$ cat config.mk
export PLATFORM = ihp-sg13g2
export DESIGN_NAME = ring_packet_injector_flat
export DESIGN_NICKNAME = d
export VERILOG_FILES = /design/src/rtl/ring_packet_injector_pkg.sv /design/src/rtl/ring_packet_injector_if.sv /design/src/rtl/ring_packet_injector_fifo.sv /design/src/rtl/ring_packet_injector.sv /design/src/flat_wrapper.sv
export SDC_FILE = /design/constraint.sdc
export NUM_CORES = 1
export LEC_CHECK = 0
export BUFFER_PORTS_ARGS = -buffer_cell sg13g2_buf_2
export CORE_UTILIZATION = 58
export CTS_CLUSTER_SIZE = 4
export DETAILED_ROUTE_END_ITERATION = 6
export GPL_TIMING_DRIVEN = 1
export PLACE_DENSITY_LB_ADDON = 0.15
export SLEW_MARGIN = 5
export SYNTH_ARGS = -nofsm -noshare
export SYNTH_HDL_FRONTEND = slang
export SYNTH_SLANG_ARGS = --single-unit
$ cat constraint.sdc
create_clock -name clk -period 1.5 [get_ports clk]
set_input_delay 0 -clock clk [delete_from_list [all_inputs] [get_ports clk]]
set_output_delay 0 -clock clk [all_outputs]
set_load 0.02 [all_outputs]
$ cat src/rtl/ring_packet_injector_pkg.sv
// Shared packet layout for the ring: field offsets, port encodings and a packet builder.
package ring_pkg;

   localparam int PACKET_SIZE = 49;
   localparam int DEST_LSB    = 0;
   localparam int SRC_LSB     = 16;
   localparam int TS_LSB      = 32;
   localparam int VALID_BIT   = 48;

   typedef enum logic [1:0] {
      LOCAL = 2'b00,
      EAST  = 2'b01,
      WEST  = 2'b10
   } port_e;

   typedef struct packed {
      logic        valid;
      logic [15:0] ts;
      logic [15:0] src;
      logic [15:0] dest;
   } packet_t;

   function automatic logic [PACKET_SIZE-1:0] makePacket(
      input logic [15:0] ts,
      input logic [15:0] src,
      input logic [15:0] dest
   );
      logic [PACKET_SIZE-1:0] pkt;
      pkt                   = '0;
      pkt[VALID_BIT]        = 1'b1;
      pkt[TS_LSB   +: 16]   = ts;
      pkt[SRC_LSB  +: 16]   = src;
      pkt[DEST_LSB +: 16]   = dest;
      return pkt;
   endfunction

endpackage

$ cat src/rtl/ring_packet_injector_if.sv
// Request/packet bundle between the local node and the injector; the slave side is the injector.
interface ring_packet_injector_if #(
   parameter int PACKET_SIZE = ring_pkg::PACKET_SIZE
);

   logic                   req_valid;
   logic                   req_ready;
   logic [15:0]            req_dest;
   logic                   pkt_valid;
   logic                   pkt_ready;
   logic [PACKET_SIZE-1:0] pkt_out;
   logic [15:0]            inj_count;
   logic [15:0]            drop_count;

   modport master (
      output req_valid, req_dest, pkt_ready,
      input  req_ready, pkt_valid, pkt_out, inj_count, drop_count
   );

   modport slave (
      input  req_valid, req_dest, pkt_ready,
      output req_ready, pkt_valid, pkt_out, inj_count, drop_count
   );

endinterface

$ cat src/rtl/ring_packet_injector_fifo.sv
// Show-ahead synchronous FIFO; head reads as zero while empty so the output bus is clean.
module ring_sync_fifo #(
   parameter int WIDTH = 49,
   parameter int DEPTH = 4
) (
   input  logic             clk,
   input  logic             rst_n,
   input  logic             i_push,
   input  logic [WIDTH-1:0] i_data,
   input  logic             i_pop,
   output logic             o_full,
   output logic             o_empty,
   output logic [WIDTH-1:0] o_head
);

   localparam int AW = $clog2(DEPTH);

   logic [WIDTH-1:0] r_mem [DEPTH];
   logic [AW:0]      r_wrPtr;
   logic [AW:0]      r_rdPtr;
   logic             w_doPush;
   logic             w_doPop;

   // Extra pointer MSB distinguishes full from empty when the index bits match.
   assign o_empty  = (r_wrPtr == r_rdPtr);
   assign o_full   = (r_wrPtr[AW] != r_rdPtr[AW]) && (r_wrPtr[AW-1:0] == r_rdPtr[AW-1:0]);
   assign w_doPush = i_push && !o_full;
   assign w_doPop  = i_pop && !o_empty;
   assign o_head   = o_empty ? '0 : r_mem[r_rdPtr[AW-1:0]];

   always_ff @(posedge clk or negedge rst_n) begin
      if (!rst_n) begin
         r_wrPtr <= '0;
         r_rdPtr <= '0;
      end else begin
         if (w_doPush) begin
            r_wrPtr <= r_wrPtr + 1'b1;
         end
         if (w_doPop) begin
            r_rdPtr <= r_rdPtr + 1'b1;
         end
      end
   end

   always_ff @(posedge clk) begin
      if (w_doPush) begin
         r_mem[r_wrPtr[AW-1:0]] <= i_data;
      end
   end

endmodule

$ cat src/rtl/ring_packet_injector.sv
// Local packet source for one ring router: stamps src id and timestamp, buffers packets, drops bad dests.
module ring_packet_injector #(
   parameter int ROUTER_ID   = 0,
   parameter int NUM_ROUTERS = 8,
   parameter int PACKET_SIZE = 49,
   parameter int FIFO_DEPTH  = 4
) (
   input logic                    clk,
   input logic                    rst_n,
   ring_packet_injector_if.slave  injBus
);

   import ring_pkg::*;

   localparam logic [16:0] LP_NUM_ROUTERS = 17'(NUM_ROUTERS);
   localparam logic [15:0] LP_SRC_ID      = 16'(ROUTER_ID);

   logic [15:0]            r_tsCounter;
   logic [15:0]            r_injCount;
   logic [15:0]            r_dropCount;
   logic                   w_full;
   logic                   w_empty;
   logic                   w_accept;
   logic                   w_legal;
   logic                   w_push;
   logic                   w_pop;
   logic [PACKET_SIZE-1:0] w_newPkt;
   logic [PACKET_SIZE-1:0] w_head;

   // No same-cycle bypass: a full FIFO refuses requests even while it is being popped.
   assign w_legal  = ({1'b0, injBus.req_dest} < LP_NUM_ROUTERS);
   assign w_accept = injBus.req_valid && !w_full;
   assign w_push   = w_accept && w_legal;
   assign w_pop    = injBus.pkt_ready && !w_empty;
   assign w_newPkt = makePacket(r_tsCounter, LP_SRC_ID, injBus.req_dest);

   ring_sync_fifo #(
      .WIDTH (PACKET_SIZE),
      .DEPTH (FIFO_DEPTH)
   ) u_fifo (
      .clk     (clk),
      .rst_n   (rst_n),
      .i_push  (w_push),
      .i_data  (w_newPkt),
      .i_pop   (w_pop),
      .o_full  (w_full),
      .o_empty (w_empty),
      .o_head  (w_head)
   );

   assign injBus.req_ready  = !w_full;
   assign injBus.pkt_valid  = !w_empty;
   assign injBus.pkt_out    = w_head;
   assign injBus.inj_count  = r_injCount;
   assign injBus.drop_count = r_dropCount;

   always_ff @(posedge clk or negedge rst_n) begin
      if (!rst_n) begin
         r_tsCounter <= '0;
         r_injCount  <= '0;
         r_dropCount <= '0;
      end else begin
         r_tsCounter <= r_tsCounter + 16'd1;
         if (w_pop && (r_injCount != 16'hFFFF)) begin
            r_injCount <= r_injCount + 16'd1;
         end
         if (w_accept && !w_legal && (r_dropCount != 16'hFFFF)) begin
            r_dropCount <= r_dropCount + 16'd1;
         end
      end
   end

endmodule
$ cat src/flat_wrapper.sv
// flat-port wrapper written by rule: the top's interface ports become plain ports
module ring_packet_injector_flat import ring_pkg::*;
#(
   parameter int ROUTER_ID   = 0,
   parameter int NUM_ROUTERS = 8,
   parameter int PACKET_SIZE = 49,
   parameter int FIFO_DEPTH  = 4
)
  (clk, rst_n, injBus_req_valid, injBus_req_dest, injBus_pkt_ready, injBus_req_ready, injBus_pkt_valid, injBus_pkt_out, injBus_inj_count, injBus_drop_count);
  ring_packet_injector_if #(.PACKET_SIZE(PACKET_SIZE)) injBus_i ();
  input logic clk;
  input logic rst_n;
  input wire logic [$bits(injBus_i.req_valid)-1:0] injBus_req_valid;
  input wire logic [$bits(injBus_i.req_dest)-1:0] injBus_req_dest;
  input wire logic [$bits(injBus_i.pkt_ready)-1:0] injBus_pkt_ready;
  output wire logic [$bits(injBus_i.req_ready)-1:0] injBus_req_ready;
  output wire logic [$bits(injBus_i.pkt_valid)-1:0] injBus_pkt_valid;
  output wire logic [$bits(injBus_i.pkt_out)-1:0] injBus_pkt_out;
  output wire logic [$bits(injBus_i.inj_count)-1:0] injBus_inj_count;
  output wire logic [$bits(injBus_i.drop_count)-1:0] injBus_drop_count;
  assign injBus_i.req_valid = injBus_req_valid;
  assign injBus_i.req_dest = injBus_req_dest;
  assign injBus_i.pkt_ready = injBus_pkt_ready;
  assign injBus_req_ready = injBus_i.req_ready;
  assign injBus_pkt_valid = injBus_i.pkt_valid;
  assign injBus_pkt_out = injBus_i.pkt_out;
  assign injBus_inj_count = injBus_i.inj_count;
  assign injBus_drop_count = injBus_i.drop_count;
  ring_packet_injector #(.ROUTER_ID(ROUTER_ID), .NUM_ROUTERS(NUM_ROUTERS), .PACKET_SIZE(PACKET_SIZE), .FIFO_DEPTH(FIFO_DEPTH)) u_core (.clk(clk), .rst_n(rst_n), .injBus(injBus_i));
endmodule
# Yosys cells after proc, flatten, opt, wreduce, memory -nomap -nowiden
# Memories as Yosys holds them, arrays and structs flattened.
# Cells that the tools add are included.
# classes
reduce_logical	12
n_lt_le_gt_ge	1
addsub	5
n_eq_ne	5
n_mux	3
# op_table
operator	count
$mux W49	1
$add A16 B1 Y16 const B	3
$ne A16 B16 Y1 const B	2
$lt A16 B4 Y1 const B	1
$logic_and A1 B1 Y1	9
$add A3 B1 Y3 const B	2
$eq A3 B3 Y1	1
$logic_not A1 Y1	3
$eq A2 B2 Y1	1
$mux W1	2
$ne A1 B1 Y1	1
# totals
word_cells	32
reg_bits	54
mem_bits_rw	128
n_memories	1
# memory_table
memory	depth	width	read_ports	rd_clocked_by_memory_dff	write_ports	line_no	text
u_core.u_fifo.r_mem	4	32	1	0	1	ring_packet_injector_fifo.sv:18	logic [WIDTH-1:0] r_mem [DEPTH];

# Logic depth before layout (Yosys ltp)
# Gate-level depths: netlist (run 1).
# depth
word_depth	8
mapped_depth	8
ltp_nobuf	6

# Cells and area by module
# Synthesis (run 1) repeated with hierarchy kept, for this count alone.
# unflattened
hier_cells	772
area_unflattened_um2	20580.7
# modules_own_cells
module	instances	seq_area_each_um2	area_each_um2	cells_each
ring_sync_fifo	1	9895.7	16583.6	570
ring_packet_injector	1	2351.5	3997.1	202

# Worst setup path after synthesis (run 1)
# OpenSTA, ideal clock, no wires.
# synth_path
path_kind	register to register
startpoint	register u_core.u_fifo.r_rdPtr[0]
endpoint	memory u_core.u_fifo.r_mem[0][20] (netlist name)
synth_period_minus_slack_ps	1279
path_stages_with_launch	9
n_path_buf	2
setup_ps	122
setup_slack_ps	221
arrival_time_ps	1157
required_time_ps	1378
path_cell_list	dfrbpq_1 > buf_8 > xnor2_1 > and3_2 > inv_4 > nand3_1 > nor3_2 > buf_8 > mux2_1
# synth_between
elab_chain_cells	8
# synth_lines
element	line_no	text
start, declared	ring_packet_injector_fifo.sv:20	logic [AW:0] r_rdPtr;
start signal, assigned	ring_packet_injector_fifo.sv:40	r_rdPtr <= r_rdPtr + 1'b1;
$eq A2 B2 Y1 *	ring_packet_injector_fifo.sv:26	assign o_full = (r_wrPtr[AW] != r_rdPtr[AW]) && (r_wrPtr[AW-1:0] == r_rdPtr[AW-1:0]);
$logic_and A1 B1 Y1 *	ring_packet_injector_fifo.sv:26	
$logic_not A1 Y1 *	-	
named net injBus_req_ready	flat_wrapper.sv:16	output wire logic [$bits(injBus_i.req_ready)-1:0] injBus_req_ready;
$logic_and A1 B1 Y1	ring_packet_injector.sv:32	assign w_accept = injBus.req_valid && !w_full;
$logic_and A1 B1 Y1	ring_packet_injector.sv:33	assign w_push = w_accept && w_legal;
$logic_and A1 B1 Y1 *	ring_packet_injector_fifo.sv:27	assign w_doPush = i_push && !o_full;
$mux W1 *	ring_packet_injector_fifo.sv:46	if (w_doPush) begin
$mux W1 (not written as such) *	ring_packet_injector_fifo.sv:47	r_mem[r_wrPtr[AW-1:0]] <= i_data;
end, declared	ring_packet_injector_fifo.sv:18	
# The timed path passes the listed nets; every way through them passes the cells marked *.

# Worst setup path after layout (run 1)
# layout_path
startpoint	register u_core.u_fifo.r_wrPtr[0]
endpoint	memory u_core.u_fifo.r_mem[3][0] (netlist name)
# layout_between
elab_chain_cells	8
# layout_lines
element	line_no	text
start, declared	ring_packet_injector_fifo.sv:19	logic [AW:0] r_wrPtr;
start signal, assigned	ring_packet_injector_fifo.sv:37	r_wrPtr <= r_wrPtr + 1'b1;
$eq A2 B2 Y1	ring_packet_injector_fifo.sv:26	
$logic_and A1 B1 Y1	ring_packet_injector_fifo.sv:26	
$logic_not A1 Y1	ring_packet_injector_fifo.sv:27, ring_packet_injector.sv:32	
$logic_and A1 B1 Y1	ring_packet_injector.sv:32	
$logic_and A1 B1 Y1	ring_packet_injector.sv:33	
$logic_and A1 B1 Y1	ring_packet_injector_fifo.sv:27	
$mux W1	ring_packet_injector_fifo.sv:46	
$mux W1 (not written as such)	ring_packet_injector_fifo.sv:47	
# Parallel ways exist; a longest one is shown, timed or not.

==> results of run 1 <==
## cell usage after synthesis, drive strengths merged
library cell	number
nor2b	26
nor4	8
tielo	1
buf	67
nand2	20
and3	4
dfrbpq	182
xnor2	32
nand3	16
mux2	82
and4	4
o21ai	2
nand2b	2
and2	62
a21oi	2
mux4	32
or4	1
nand4	13
or2	1
xor2	15
tiehi	1
a21o	1
inv	16
nand3b	1
nor2	10
nor3	15
## worst max-delay path, stage by stage, from the launching register on
cell and delay, ps:
dfrbpq_1 220, xnor2_1 130, buf_1 90, and3_2 130
nor3_2 160, nand3_1 180, buf_8 140, buf_2 130
mux2_1 160
## stage by stage
stage | hold slack, ps | power [uW] | util (%) | setup WS, ps | cells
finish | 96.85 | 13930 | 74.50 | 40.86 | 917
global route | 84.45 | 14310 | 74.50 | -30.29 | 917
CTS | 2.008 | 13940 | 74.06 | -47.18 | 911
detailed placement | 222.7 | 9186 | 66.87 | 13.10 | 839
global placement | 218.9 | 9150 | 66.87 | 104.7 | 839
floorplan | 97.01 | 8724 | - | 220.9 | 758
## registers in the layout, indices dropped and copies added, names as in the netlist
| name | flops |
|---|---|
| u_core.u_fifo.r_mem | 128 |
| u_core.u_fifo.r_wrPtr | 3 |
| u_core.injBus.drop_count | 16 |
| u_core.injBus.inj_count | 16 |
| u_core.r_tsCounter | 16 |
| u_core.u_fifo.r_rdPtr | 3 |
## cells by family (layout without fill, tap and decap cells)
family                 count (synthesis)  after routing
AND/OR/NAND/NOR                      183            183
multiplexers                         114            114
buffers and inverters                 83            242
AO/OA/AOI/OAI                          5              5
XOR/XNOR                              47             47
flip-flops                           182            182
other                                  2            144
## routing by layer
metal,up-vias,track usage (%)
Metal1,2726,-
Metal3,70,12.78
Metal5,-,0
Metal2,2325,22.48
Metal4,0,0
## worst paths after layout
| check | start | end | cells after the start |
|---|---|---|---|
| setup / recovery | u_core.u_fifo.r_wrPtr[0]$_DFFE_PN0P_ | u_core.u_fifo.r_mem[3][0]$_DFFE_PP_ | 8 |
| hold / removal | injBus_req_dest[3] | u_core.u_fifo.r_wrPtr[1]$_DFFE_PN0P_ | 7 |
| setup reg to reg | u_core.u_fifo.r_wrPtr[0]$_DFFE_PN0P_ | u_core.u_fifo.r_mem[3][0]$_DFFE_PP_ | 8 |
| hold reg to reg | u_core.u_fifo.r_mem[1][5]$_DFFE_PP_ | u_core.u_fifo.r_mem[1][5]$_DFFE_PP_ | 1 |
| max in group asynchronous | rst_n | u_core.injBus.inj_count[12]$_DFFE_PN0P_ | 4 |
| min in group asynchronous | rst_n | u_core.u_fifo.r_wrPtr[1]$_DFFE_PN0P_ | 2 |
## layout make-up
type | count | area share, %
flip-flops and latches | 182 | 48.31
multi-input cells | 349 | 28.06
repair buffers | 167 | 9.025
clock buffers | 49 | 8.150
tie cells | 144 | 5.663
inverters | 16 | 0.5014
clock inverters | 10 | 0.2949
## power by group through the flow
stage          combinational (uW)  sequential (uW)  clock (uW)
2_1_floorplan                1590             7140           0
3_3_place_gp                 2090             7060           0
3_5_place_dp                 2110             7080           0
4_1_cts                      2170             7020        4750
5_1_grt                      2330             7030        4950
6_report                     2200             7020        4710
## repair_timing
action | 4_1_cts | 5_1_grt
setup buffers | 3 | 6
endpoints found under the hold margin | 27 | 0
endpoints found under the setup margin | 28 | 104
gates cloned | 0 | 0
hold buffers | 10 | 0
pin swaps | 2 | 5
resized for setup | 12 | 15
==> results.json, run 1 <==
{
  "clockRootBuffer": "buf_8",
  "clock-sinks": 182,
  "drv_fanout": 1,
  "clockPowerShare_pct": 33.8,
  "muxShareOfSynthArea_pct": 18.20,
  "syn_inst": 616,
  "pin_count": 103,
  "tns_ps": 0,
  "numCtsBuffers": 49,
  "mostFrequentLayoutCell": "dfrbpq_1",
  "wl_metal4_um": 335,
  "max_slew_margin_pct": 88.36,
  "clk_latency_ps": 370,
  "min_path_type": "in2reg",
  "drc": 0,
  "drv_slew": 0,
  "drive_gt1_share_pct": 19.63,
  "violations": "fanout limit",
  "synthTopCellsByArea": "dfrbpq_1 60%, mux2_1 10%, mux4_1 8.2%, and2_1 3.8%, xnor2_1 3.1%",
  "multiInputGateArea_mm2": 0.005178,
  "dpl_cell_area_mm2": 0.01657,
  "highest_layer": "Metal4",
  "synth_warnings": 1,
  "wl_metal2_um": 14050,
  "setup_viol": 0,
  "gr-total-overflow": 0,
  "fillers": 944,
  "yosys.area.top_type": "dfrbpq_1",
  "syn2layout_area_growth_pct": 24.06,
  "routed_via_density": 5.585,
  "crit_fanout": 8,
  "cts_buffer_depth": 3,
  "avgRoutedWirePerCell_um": 26.72,
  "peakVddDrop_mv": 9.573,
  "drv_cap": 0,
  "path_clk_slew_ps": 30,
  "fp.dieW_um": 195.2,
  "max_freq_mhz": 685.3,
  "pwr-share-comb_pct": 15.8,
  "vias": 5121,
  "swShare_pct": 18.52,
  "htreeDepth": 5,
  "fin_nets": 929,
  "tightest_slew_ps": 291.8,
  "synth-compound-area-share_pct": 0.3293,
  "start_util_pct": 60.05,
  "p_leak_uw": 0.5412,
  "io_buffers": 86,
  "core_mm2": 0.02477,
  "die_area_mm2": 0.03808,
  "cts_tree": "done",
  "power.density_mw_per_mm2": 754.8,
  "synth_xor_xnor_area_share_pct": 4.586,
  "worstPathRequired_ps": 1750,
  "seqPwrFrac_pct": 50.4,
  "dr_wl_metal3_um": 10110,
  "power.switching_uw": 2580,
  "drtIter0Drc": 227,
  "fin_crit_ps": 1459,
  "grt_pass1_vias": 5512,
  "dieHeight_um": 195.2,
  "p_int_uw": 11350,
  "arrival_ps": 1710,
  "status": "finished with violations",
  "wl_um": 24500,
  "diodes": 0,
  "drtAntennaViolNets": 0,
  "antenna_found_initial": 0,
  "path_class": "reg2reg",
  "cp-start-kind": "flop",
  "grt_use_total_pct": 8.544,
  "tap_cells": 0,
  "synth_comb_area_leader": "multiplexers",
  "ff2ff_setup_slack_ps": 40,
  "synth_cell_type_count": 33,
  "synth_top_area_share_pct": 59.93,
  "grt_max_degree": 17,
  "synth_area_mm2": 0.01488,
  "yosys.area_share.simple_pct": 11.70,
  "cp-end-kind": "flop",
  "final-hold-violation-count": 0,
  "finalClockSkew_ps": 7.192,
  "firstDrtPassIters": 4,
  "ys_ff_latch": 182,
  "gp_congestion": 0.5801,
  "final_cell_mix": "182 x dfrbpq_1, 128 x tiehi, 106 x buf_2",
  "seqCellArea_mm2": 0.008916,
  "finalInstanceArea_mm2": 0.01846,
  "fin_crit_sh_pct": 97.28,
  "dp_hpwl_um": 18160,
  "grt_first_pass_wirelength_um": 38160,
  "rows": 41,
  "synth.yosys.seq_area_share_pct": 59.93,
  "syn_area_per_cell_um2": 24.15
}
Power figures use the tool's default switching activity.
==> run 2: changes to the inputs <==
--- a/config.mk
+++ b/config.mk
@@ -6,7 +6,7 @@
 export NUM_CORES = 1
 export LEC_CHECK = 0
 export BUFFER_PORTS_ARGS = -buffer_cell sg13g2_buf_2
-export CORE_UTILIZATION = 58
+export CORE_UTILIZATION = 60
 export CTS_CLUSTER_SIZE = 4
 export DETAILED_ROUTE_END_ITERATION = 6
 export GPL_TIMING_DRIVEN = 1
@@ -14,4 +14,5 @@
 export SLEW_MARGIN = 5
 export SYNTH_ARGS = -nofsm -noshare
 export SYNTH_HDL_FRONTEND = slang
+export SYNTH_HIERARCHICAL = 1
 export SYNTH_SLANG_ARGS = --single-unit
==> run 2 against run 1 <==
Effect of this change:
- the flow finishes with violations (fanout limit, setup timing)
- via count up 49%
- die area grew 27%
- flip-flop and latch count grew 68
- critical path depth is 3 higher
- setup slack got worse by 130 ps
- clock skew increased by 6.1 ps
- area after synthesis rose by 38%
- clock-buffer cell count is 35 higher
- first-iteration DRC count rose by 77%
- wire length up 74%
- hold slack worse by 71 ps
- critical endpoint is now u_core/u_fifo/r_mem[1][45]$_DFFE_PP_
==> results.json, run 2 <==
{
  "cpMostUsedCell": "nor2_2",
  "yosysMostFrequentCell": "dfrbpq_1",
  "hp-start": "injBus_pkt_ready",
  "clockRootBuffer": "buf_8",
  "multiInputGateArea_mm2": 0.007766,
  "dp_cells": 1182,
  "pin_count": 103,
  "ys.flop_type": "dfrbpq_1",
  "gp_congestion": 0.4929,
  "gr-total-overflow": 0,
  "clk_latency_ps": 390,
  "syn_inst": 772,
  "r2r-start": "u_core/u_fifo/r_rdPtr[0]$_DFFE_PN0P_",
  "routed_via_density": 5.823,
  "grt_use_metal3_pct": 15.61,
  "vias": 7640,
  "grt_use_total_pct": 11.30,
  "drc": 0,
  "total_power_uw": 23390,
  "fin_crit_sh_pct": 106.1,
  "path_clk_slew_ps": 20,
  "drv_cap": 0,
  "final_cell_mix": "245 x dfrbpq_1, 200 x tiehi, 193 x mux2_1",
  "slowest_stage": "dlygate4sd3_1",
  "numCtsBuffers": 80,
  "path_cells": "dlygate4sd3_1, buf_2, nor4_1, nand4_1, nor2_2, and2_1, o21ai_1, nor2_2, buf_8, buf_16, mux2_1",
  "ys_ff_latch": 250,
  "fin_util_pct": 86.00,
  "finalNonFillerCells": 1312,
  "fin_nets": 1329,
  "path_delay_family": "simple AND/OR/NAND/NOR gates",
  "synth.yosys.seq_area_share_pct": 59.51,
  "cts_tree": "done",
  "setup_viol": 136,
  "synth_cell_type_count": 35,
  "antenna_found_initial": 0,
  "slowest_delay_ps": 380,
  "rows": 48,
  "min_path_type": "in2reg",
  "power.density_mw_per_mm2": 811.0,
  "synth_top_area_share_pct": 59.51,
  "max_freq_mhz": 628.2,
  "preCtsSetupSlack_ps": -101.8,
  "worstPathRequired_ps": 1760,
  "grt_max_degree": 17,
  "dieHeight_um": 220.2,
  "drv_slew": 0,
  "tap_cells": 0,
  "largest_register_ffs": 196,
  "gr-usage-metal4_pct": 0.3535,
  "fillers": 921,
  "firstDrtPassIters": 4,
  "finalClockSkew_ps": 13.24,
  "status": "finished with violations",
  "synthTopCellsByCount": "250 x dfrbpq_1, 193 x mux2_1, 59 x and2_1",
  "max_slew_margin_pct": 86.06,
  "htreeDepth": 4,
  "p_leak_uw": 0.6012,
  "syn_area_per_cell_um2": 26.66,
  "arrival_ps": 1850,
  "rsz0062_at_grt": "true",
  "violations": "fanout limit, setup timing",
  "path_class": "in2reg",
  "tightest_slew_ps": 349.5,
  "syn2layout_area_growth_pct": 40.10,
  "clock-sinks": 250,
  "grt_first_pass_wirelength_um": 62320,
  "core_mm2": 0.03353,
  "dp_hpwl_um": 24140,
  "fp.dieW_um": 220.2,
  "avgRoutedWirePerCell_um": 32.44,
  "synthTopCellsByArea": "dfrbpq_1 60%, mux2_1 17%, mux4_1 9.1%, and2_1 2.6%, xnor2_1 2.3%",
  "cp-start-kind": "input port",
  "yosys.area.top_type": "dfrbpq_1",
  "io_buffers": 102,
  "cts_buffer_depth": 3,
  "final-hold-violation-count": 0,
  "die_area_mm2": 0.04849,
  "peakVddDrop_mv": 10.47,
  "drive_gt1_share_pct": 21.49,
  "drtIter0Drc": 402,
  "crit_fanout": 5,
  "busiest_layer": "Metal2",
  "drv_fanout": 1,
  "fin_crit_ps": 1592,
  "tns_ps": -5201,
  "grt_pass1_vias": 8156,
  "metal2_usage_pct": 30.91,
  "diodes": 0,
  "synth_area_mm2": 0.02058,
  "path_buf_inv": 4,
  "cp-end-kind": "flop",
  "mostFrequentLayoutCell": "dfrbpq_1",
  "synth_warnings": 5,
  "crit_path_start": "injBus_req_dest[13]",
  "start_util_pct": 61.38,
  "seqCellArea_mm2": 0.01226,
  "wl_um": 42560,
  "drtAntennaViolNets": 0,
  "setup_ws_ps": -91.95
}
-- run 2: final cells by class --
class	instances	share of cell area [%]
clock inverter	1	0.02517
inverter	17	0.3398
multi-input combinational	459	26.93
sequential	250	42.51
clock buffer	84	12.74
timing repair buffer	237	10.81
tie	264	6.645
-- run 2: power breakdown --
| part | internal, uW | switching, uW | total, uW |
|---|---|---|---|
| logic | 1940 | 1320 | 3260 |
| registers | 9360 | 166 | 9530 |
| clock network | 7790 | 2810 | 10600 |
| total | 19100 | 4290 | 23400 |
-- run 2: stage by stage --
step | hold WS (ps) | cell area, um^2
6_report | 26.21 | 28830
2_1_floorplan | 97.01 | 22530
3_3_place_gp | 213.1 | 24080
4_1_cts | 12.65 | 28200
3_5_place_dp | 217.0 | 24080
5_1_grt | -20.18 | 28830
-- run 2: worst min-delay path, stage by stage --
cell     delay, ps
buf_2           60
nor2b_2        100
buf_1          100
nor2_1          70
a21oi_1         50
-- run 2: per-layer routing --
layer | vias up | part of all wire (%) | routed length [um]
Metal3 | 186 | 37 | 15800
Metal5 | - | 0 | 0
Metal4 | 0 | 3.6 | 1538
Metal1 | 3865 | - | -
Metal2 | 3589 | 59 | 25220
-- run 2: cell families after synthesis --
logic type	Yosys count	share of synthesized area, %
AOI/OAI and AO/OA	17	0.8111
xor gates and xnor gates	38	2.680
buffers and inverters	60	2.768
DFF	250	59.51
muxes	251	26.96
other	3	0.1058
and+or+nand+nor	153	7.167
-- run 2: timing repair --
item,in CTS,in global routing
endpoints found under the setup margin,84,207
hold endpoints to repair,68,0
hold buffers,18,0
setup buffers,5,24
pin swaps,3,16
resized for setup,26,52
-- run 2: path summary, 6_finish.rpt --
kind                                                            to  slack [ps]  depth (start not counted)
max                           u_core/u_fifo/r_mem[1][45]$_DFFE_PP_         -90                         11
min                         u_core/injBus.inj_count[0]$_DFFE_PN0P_          30                          5
max reg2reg                   u_core/u_fifo/r_mem[1][45]$_DFFE_PP_         -50                         12
min reg2reg                u_core/injBus.inj_count[10]$_DFFE_PN0P_         290                          1
max in group asynchronous          u_core/r_tsCounter[1]$_DFF_PN0_         700                          4
min in group asynchronous   u_core/injBus.inj_count[8]$_DFFE_PN0P_         180                          2
